[src/rtl/edge_pulse_gen.sv]
// edge_pulse_gen: turns a one-cycle start command into a timed pulse train.
// Ports:
//   clk, rst_n (sync, active-low), start, abort        - control inputs
//   cfg_delay/cfg_high/cfg_low (CNT_W), cfg_num (NUM_W) - train shape,
//                                                        latched at start
//   pulse_out, busy, done                              - registered outputs
module edge_pulse_gen #(
    parameter int CNT_W = 16,
    parameter int NUM_W = 8
) (
    input  logic             clk,
    input  logic             rst_n,
    input  logic             start,
    input  logic             abort,
    input  logic [CNT_W-1:0] cfg_delay,
    input  logic [CNT_W-1:0] cfg_high,
    input  logic [CNT_W-1:0] cfg_low,
    input  logic [NUM_W-1:0] cfg_num,
    output logic             pulse_out,
    output logic             busy,
    output logic             done
);

    typedef enum logic [2:0] {
        S_IDLE,
        S_DELAY,
        S_HIGH,
        S_LOW,
        S_DONE
    } state_e;

    localparam logic [CNT_W-1:0] CNT_ONE = 1;
    localparam logic [NUM_W-1:0] NUM_ONE = 1;

    state_e           state_q;
    logic [CNT_W-1:0] cnt_q;
    logic [CNT_W-1:0] high_q;
    logic [CNT_W-1:0] low_q;
    logic [NUM_W-1:0] num_q;
    logic             pulse_q;
    logic             busy_q;
    logic             done_q;

    logic             cfg_ok;
    logic             cnt_last;
    logic [CNT_W-1:0] low_eff;

    // A zero pulse count or zero width yields an empty train.
    assign cfg_ok   = (cfg_num != '0) && (cfg_high != '0);
    assign cnt_last = (cnt_q == CNT_ONE);
    // A zero gap would merge pulses, so it is stretched to one cycle.
    assign low_eff  = (cfg_low == '0) ? CNT_ONE : cfg_low;

    // Outputs are registered alongside the state so every output is a
    // pure flop with no input-to-output combinational path.
    always_ff @(posedge clk) begin
        if (!rst_n) begin
            state_q <= S_IDLE;
            cnt_q   <= '0;
            high_q  <= '0;
            low_q   <= '0;
            num_q   <= '0;
            pulse_q <= 1'b0;
            busy_q  <= 1'b0;
            done_q  <= 1'b0;
        end else if (abort && (state_q != S_IDLE)) begin
            state_q <= S_IDLE;
            cnt_q   <= '0;
            num_q   <= '0;
            pulse_q <= 1'b0;
            busy_q  <= 1'b0;
            done_q  <= 1'b0;
        end else begin
            unique case (state_q)
                S_IDLE: begin
                    pulse_q <= 1'b0;
                    busy_q  <= 1'b0;
                    done_q  <= 1'b0;
                    if (start && !abort) begin
                        high_q <= cfg_high;
                        low_q  <= low_eff;
                        num_q  <= cfg_num;
                        if (!cfg_ok) begin
                            state_q <= S_DONE;
                            done_q  <= 1'b1;
                        end else if (cfg_delay != '0) begin
                            state_q <= S_DELAY;
                            cnt_q   <= cfg_delay;
                            busy_q  <= 1'b1;
                        end else begin
                            state_q <= S_HIGH;
                            cnt_q   <= cfg_high;
                            busy_q  <= 1'b1;
                            pulse_q <= 1'b1;
                        end
                    end
                end
                S_DELAY: begin
                    if (cnt_last) begin
                        state_q <= S_HIGH;
                        cnt_q   <= high_q;
                        pulse_q <= 1'b1;
                    end else begin
                        cnt_q <= cnt_q - CNT_ONE;
                    end
                end
                S_HIGH: begin
                    if (cnt_last) begin
                        num_q   <= num_q - NUM_ONE;
                        pulse_q <= 1'b0;
                        if (num_q == NUM_ONE) begin
                            state_q <= S_DONE;
                            cnt_q   <= '0;
                            busy_q  <= 1'b0;
                            done_q  <= 1'b1;
                        end else begin
                            state_q <= S_LOW;
                            cnt_q   <= low_q;
                        end
                    end else begin
                        cnt_q <= cnt_q - CNT_ONE;
                    end
                end
                S_LOW: begin
                    if (cnt_last) begin
                        state_q <= S_HIGH;
                        cnt_q   <= high_q;
                        pulse_q <= 1'b1;
                    end else begin
                        cnt_q <= cnt_q - CNT_ONE;
                    end
                end
                S_DONE: begin
                    state_q <= S_IDLE;
                    done_q  <= 1'b0;
                end
                default: begin
                    state_q <= S_IDLE;
                    pulse_q <= 1'b0;
                    busy_q  <= 1'b0;
                    done_q  <= 1'b0;
                end
            endcase
        end
    end

    assign pulse_out = pulse_q;
    assign busy      = busy_q;
    assign done      = done_q;

endmodule
[config.mk]
export PLATFORM = ihp-sg13g2
export DESIGN_NAME = edge_pulse_gen
export DESIGN_NICKNAME = d
export VERILOG_FILES = /design/src/rtl/edge_pulse_gen.sv
export SDC_FILE = /design/constraint.sdc
export NUM_CORES = 1
export LEC_CHECK = 0
export ABC_AREA = 1
export ABC_CLOCK_PERIOD_IN_PS = 1200
export BUFFER_PORTS_ARGS = -buffer_cell sg13g2_buf_4
export CAP_MARGIN = 25
export CORE_MARGIN = 20
export CORE_UTILIZATION = 50
export CTS_CLUSTER_DIAMETER = 120
export CTS_CLUSTER_SIZE = 7
export DETAILED_ROUTE_END_ITERATION = 8
export GPL_ROUTABILITY_DRIVEN = 0
export PLACE_DENSITY = 0.86
export SLEW_MARGIN = 10
export SYNTH_ARGS = -nofsm -noshare
export SYNTH_HDL_FRONTEND = slang
export SYNTH_SLANG_ARGS = --single-unit
[constraint.sdc]
create_clock -name clk -period 1.2 [get_ports clk]
set_input_delay 0.12 -clock clk [delete_from_list [all_inputs] [get_ports clk]]
set_output_delay 0.12 -clock clk [all_outputs]
set_load 0.005 [all_outputs]
## Yosys cells after proc, flatten, opt, wreduce, memory -nomap -nowiden

Index checks and enable logic that the tools add are counted.

| storage, ports and cells | value |
|---|---|
| logic and storage cells | 82 |
| bits of input ports | 60 |
| output and inout port bits | 3 |
| register bits | 62 |

| operators by class | value |
|---|---|
| mux-type cells | 34 |
| add/sub/neg operators | 2 |
| reduce and logical (&&, ||, !) cells | 22 |
| equality and inequality tests | 11 |
| bitwise gates (word level) | 5 |

Operator list:

| operator | number |
|---|---|
| $mux W16 | 7 |
| $pmux W16 S3 | 1 |
| $reduce_bool A16 Y1 | 2 |
| $reduce_and A3 Y1 | 7 |
| $eq A16 B1 Y1 const B | 1 |
| $logic_not A16 Y1 | 1 |
| $mux W8 | 2 |
| $pmux W8 S2 | 1 |
| $sub A16 B1 Y16 const B | 1 |
| $mux W3 | 5 |
| $mux W1 | 13 |
| $pmux W3 S3 | 1 |
| $eq A8 B1 Y1 const B | 1 |
| $ne A2 B2 Y1 const B | 4 |
| $reduce_bool A8 Y1 | 1 |
| $sub A8 B1 Y8 const B | 1 |
| $eq A3 B2 Y1 const B | 2 |
| $pmux W1 S3 | 2 |
| $reduce_bool A3 Y1 | 2 |
| $not A1 Y1 | 5 |
| $pmux W1 S4 | 1 |
| $reduce_or A2 Y1 | 2 |
| $eq A3 B1 Y1 const B | 1 |
| $eq A3 B3 Y1 const B | 1 |
| 7 further kinds | 9 |

## Longest topological paths before layout

| logic depth | value |
|---|---|
| word-level depth | 5 |
| mapped depth | 13 |
| mapped depth without buffers | 12 |

## Least setup slack after synthesis

No wires, ideal clock.

| path | value |
|---|---|
| kind | reg-to-reg |
| from | register cnt_q[0] |
| to | register cnt_q[13] |
| cell stages (with the launch flop) | 14 |
| path buffers | 1 |
| period minus slack after synthesis | 1236 ps |
| required time | 1080 ps |
| arrival | 1116 ps |
| setup time | 120 ps |
| setup slack | -36 ps |
| cell sequence | dfrbpq_1 > buf_8 > nor2_2 > nand3_1 > nor2_2 > nand2_2 > inv_2 > nand2_1 > a21oi_2 > nand2_1 > nand2_1 > nand2_1 > nor2_1 > nor2_1 |

| on the way | value |
|---|---|
| longest elaborated chain between the ends | 3 |
| elaborated cells between the ends (all ways) | 5 |
| classes of those cells | add/sub (1); eq/ne (1); mux (3) |

RTL lines:

| what | RTL line | source |
|---|---|---|
| from (decl) | 36 | `logic [CNT_W-1:0] cnt_q;` |
| from (signal assigned) | 88 | `cnt_q <= cfg_delay;` |
| from (signal assigned) | 92 | `cnt_q <= cfg_high;` |
| from (signal assigned) | 101 | `cnt_q <= high_q;` |
| $sub A16 B1 Y16 or $eq A16 B1 Y1 (tied branches) | - |  |
| $mux W16 (on tied branches) | 108, 99, 125 |  |
| $pmux W16 S3 (*) | 74 | `unique case (state_q)` |

Mark *: on every way between the ends. The rest lies on a longest branch, timed or not.
A chain may end at the register's enable or synchronous reset.

## Worst setup path after layout

| path | value |
|---|---|
| from | register cnt_q[8] |
| to | register state_q[0] |

| on the way | value |
|---|---|
| longest elaborated chain between the ends | 3 |
| elaborated cells between the ends (all ways) | 4 |
| classes of those cells | eq/ne (3); reduce/logical (1) |

RTL lines:

| what | RTL line | source |
|---|---|---|
| $eq A16 B1 Y1 (*) | 50 | `assign cnt_last = (cnt_q == CNT_ONE);` |
| $ne A2 B2 Y1 (no line) or $ne A2 B1 Y1 (tied branches) | - |  |
| $reduce_and A3 Y1 (no line) (*) | - |  |
| to (signal assigned) | 58 | `state_q <= S_IDLE;` |
| to (signal assigned) | 67 | `state_q <= S_IDLE;` |
| to (signal assigned) | 84 | `state_q <= S_DONE;` |
| to (decl) | 35 | `state_e state_q;` |

Marks and branches as above.

==> summary.txt <==
Outcome
  • Run status: finished with violations
  • Violated checks: fanout limit, setup timing

Yosys
  • Avg Cell Area, Syn: 12.9 um^2
  • Area fraction of the dominant cell type after synthesis: 41.9%
  • Count of warnings emitted by yosys: 1
  • Count of state elements after synthesis: 62
  • Cell area after technology mapping: 7260 um^2
  • Netlist cell types: 30
  • Gate Count Post-Synth: 562
  • Cells taking the most area after synthesis: sg13g2_dfrbpq_1 42%, sg13g2_a21oi_1 12%, sg13g2_o21ai_1 11%, sg13g2_nand2_1 7.5%, sg13g2_inv_1 5.6%
  • Yosys top cell by area: sg13g2_dfrbpq_1
  • Sequential element share of the synthesized area: 41.9%

Place
  • Port Buffer Count: 62
  • Post-DP Area: 9210 um^2
  • Post-DP HPWL: 14.6 mm

GRT
  • Global-route wire length before repair: 29.8 mm
  • Number of antenna violations at the first check in global routing: 0
  • Number of global-route vias before repair: 4613
  • All-layer global routing usage: 10.1%
  • Pin count of the biggest net entering global routing: 17
  • Overall overflow remaining after global route: 0

Setup path
  • Kind of start point of the critical path: flop
  • Worst Path Buf+Inv: 2
  • Beginning of the critical path: cnt_q[8]
  • Biggest cell delay along the critical path: 0.19 ns
  • Worst R2R Start: cnt_q[8]
  • Worst Path Arrival: 1.53 ns
  • Internal reg-to-reg setup slack: -0.11 ns
  • End of the worst register-to-register path: state_q[0]
  • Family with the most delay on the worst path: simple AND/OR/NAND/NOR gates
  • Cell breakdown of the critical path: nor2_2 > nand2_2 > nor2_2 > buf_2 > nand3_1 > buf_4 > o21ai_1 > nor2b_2 > nand3_1 > nor2b_2
  • Capturing element type of the critical path: flop
  • Highest fanout seen on the critical path: 4
  • Worst path slowest cell: sg13g2_dfrbpq_2
  • Critical path start-end classification: flop to flop
  • Count of cell instances traversed by the critical path: 10
  • R2R cell count: 10
  • Destination of the critical timing path: state_q[0]
  • Data required time at the worst endpoint: 1.43 ns

Drt
  • DR WL/cell: 24.7 um
  • Vias: 5152
  • Number of remaining DRC errors: 0
  • Final wirelength: 20.4 mm
  • Vias per cell: 6.21
  • Violation count after the first detailed-routing iteration: 332
  • DR pass1 iterations: 5
  • Post-DRT Antenna Nets: 0

Clock network
  • Clock root cell: sg13g2_buf_4
  • Htree depth: 4
  • Worst-Skew Late Latency: 0.34 ns
  • Maximum root-to-sink buffer count: 2
  • CTS tree: built
  • Clock sink count: 62
  • Number of buffers inserted during clock tree synthesis: 17
  • CTS clk-pin slew, worst paths: 0.03 ns

Timing
  • Endpoints failing setup: 30
  • Minimum hold slack: 0.0228 ns
  • Final period demand of the worst path: 1.31 ns
  • Slew headroom: 89.2%
  • Least-Margin Pin Slew: 0.271 ns
  • Final clock skew: 0.00792 ns
  • Setup repair after global routing missed its margin: true
  • Final hold viol count: 0
  • Fin worst setup slack: -0.107 ns
  • Highest clock rate: 0.765 GHz
  • Final slew viol count: 0
  • Number of max-fanout violations in the final report: 1
  • Share of the clock period used by the worst path after layout: 109%

Layout
  • Top library cells by usage in the layout, fill and taps aside: 99 x sg13g2_buf_1, 85 x sg13g2_o21ai_1, 83 x sg13g2_a21oi_1
  • Area growth, synth to finish: 44.2%
  • Total Nets Final: 889
  • Total inserted antenna cells: 0
  • Most frequent standard cell in the layout excluding fill and tap cells: sg13g2_buf_1
  • Share of post-route cells with drive strength above 1: 20.6%
  • Area of all placed cells without fillers: 10500 um^2

Floorplanning
  • Y dimension of the die: 160 um
  • Number of primary I/O pins: 63
  • Die Width: 160 um
  • Area inside the core boundary: 14100 um^2
  • Number of well taps: 0
  • Number of standard-cell rows in the floorplan: 31
  • Die outline area: 25700 um^2
  • Starting utilization of the core area: 51.6%

Power
  • Power density relative to cell area: 859 nW/um^2
  • Combinational Power Share: 40.5%
  • Worst IR Drop VDD: 19200 uV
  • Lkg Pwr: 0.312 uW
  • Sequential fraction of design power: 41.5%
  • Cell Int Power: 6030 uW
  • Switching power share of the total: 32.9%
  • Share of total power in the clock network: 18.0%
  • Power dissipated by switching net loads: 2950 uW

Min path
  • Path type of the worst min-delay path: input port to flop
  • Start point of the worst hold path: cfg_low[3]

Run
  • Max-Cap Viols: 0
==> power by group through the flow <==
stage | clock [uW] | sequential [uW] | combinational (uW)
floorplan | 0 | 3690 | 1940
global placement | 0 | 3710 | 2860
detailed placement | 0 | 3720 | 2970
CTS | 1620 | 3710 | 3240
global route | 1720 | 3760 | 3900
finish | 1620 | 3730 | 3640
==> registers in the layout (all words and copies together), names as in the netlist <==
| signal | count |
|---|---|
| done | 1 |
| cnt_q | 16 |
| high_q | 16 |
| pulse_out | 1 |
| num_q | 8 |
| busy | 1 |
| low_q | 16 |
| state_q | 3 |
==> how the worst min path moves through the flow <==
| stage | endpoint | slack (ns) | cells past startpoint |
|---|---|---|---|
| finish | low_q[3] | 0.02 | 3 |
| global route | low_q[3] | 0.002 | 3 |
| CTS | low_q[5] | 0.001 | 3 |
| detailed placement | high_q[9] | 0.29 | 2 |
| global placement | high_q[10] | 0.28 | 2 |
| floorplan | high_q[8] | 0.23 | 2 |
==> cells by family (layout without fill, tap and decap cells) <==
group                  count (synthesis)  count (layout)  share of synthesized area (%)
flip-flops                            62              62                           41.9
AO/OA/AOI/OAI                        183             183                           23.2
AND/OR/NAND/NOR                      200             200                           23.0
other                                  1              62                          0.100
buffers and inverters                105             311                           9.68
XOR/XNOR                              11              11                           2.20
==> tightest hold or removal path, cell delays in order <==
cell and delay (ns):
sg13g2_buf_4 0.06, sg13g2_o21ai_1 0.11, sg13g2_a21oi_1 0.04
==> layer usage <==
metal | share of wire, % | up-vias | global-route usage, % | wire [um]
Metal1 | - | 2387 | - | -
Metal3 | 37 | 379 | 13.6 | 7640
Metal5 | 0.24 | - | 0 | 50
Metal2 | 49 | 2376 | 27.6 | 9980
Metal4 | 14 | 10 | 1.25 | 2760
==> repair_timing <==
action / CTS / global route
setup endpoints to repair: 41 / 57
endpoints found under the hold margin: 16 / 4
gates resized for setup: 27 / 38
pin swaps: 13 / 21
setup buffers: 11 / 13
hold buffers: 16 / 5
==> final cells by class <==
cell class,instances,area [um^2]
multi-input combinational,394,3650
fill,599,3600
sequential,62,3050
timing repair buffer,216,2490
tie,62,450
inverter,76,430
clock buffer,17,392
clock inverter,2,10.9
==> synth_stat cells, drive strengths merged <==
cell type,instances
nor3,6
nor2b,9
inv,76
a22oi,1
nand4,7
nand2b,6
nand3,25
a21oi,96
a221oi,1
buf,29
nor4,12
dfrbpq,62
xnor2,7
and2,3
xor2,4
tiehi,1
nor2,53
and3,1
o21ai,85
nand2,78
==> through the flow <==
step                power, uW  setup TNS [ns]  setup slack, ns  cells  utilization, %
finish                   8990           -1.99           -0.107    829            74.4
global route             9380           -4.30           -0.190    829            74.4
CTS                      8580          -0.167          -0.0330    812            71.8
detailed placement       6700           -1.11           -0.108    766            65.5
global placement         6570          -0.246          -0.0428    766            65.5
floorplan                5630         -0.0370          -0.0207    623               -
Note: power is estimated with default switching activity, not from simulation.
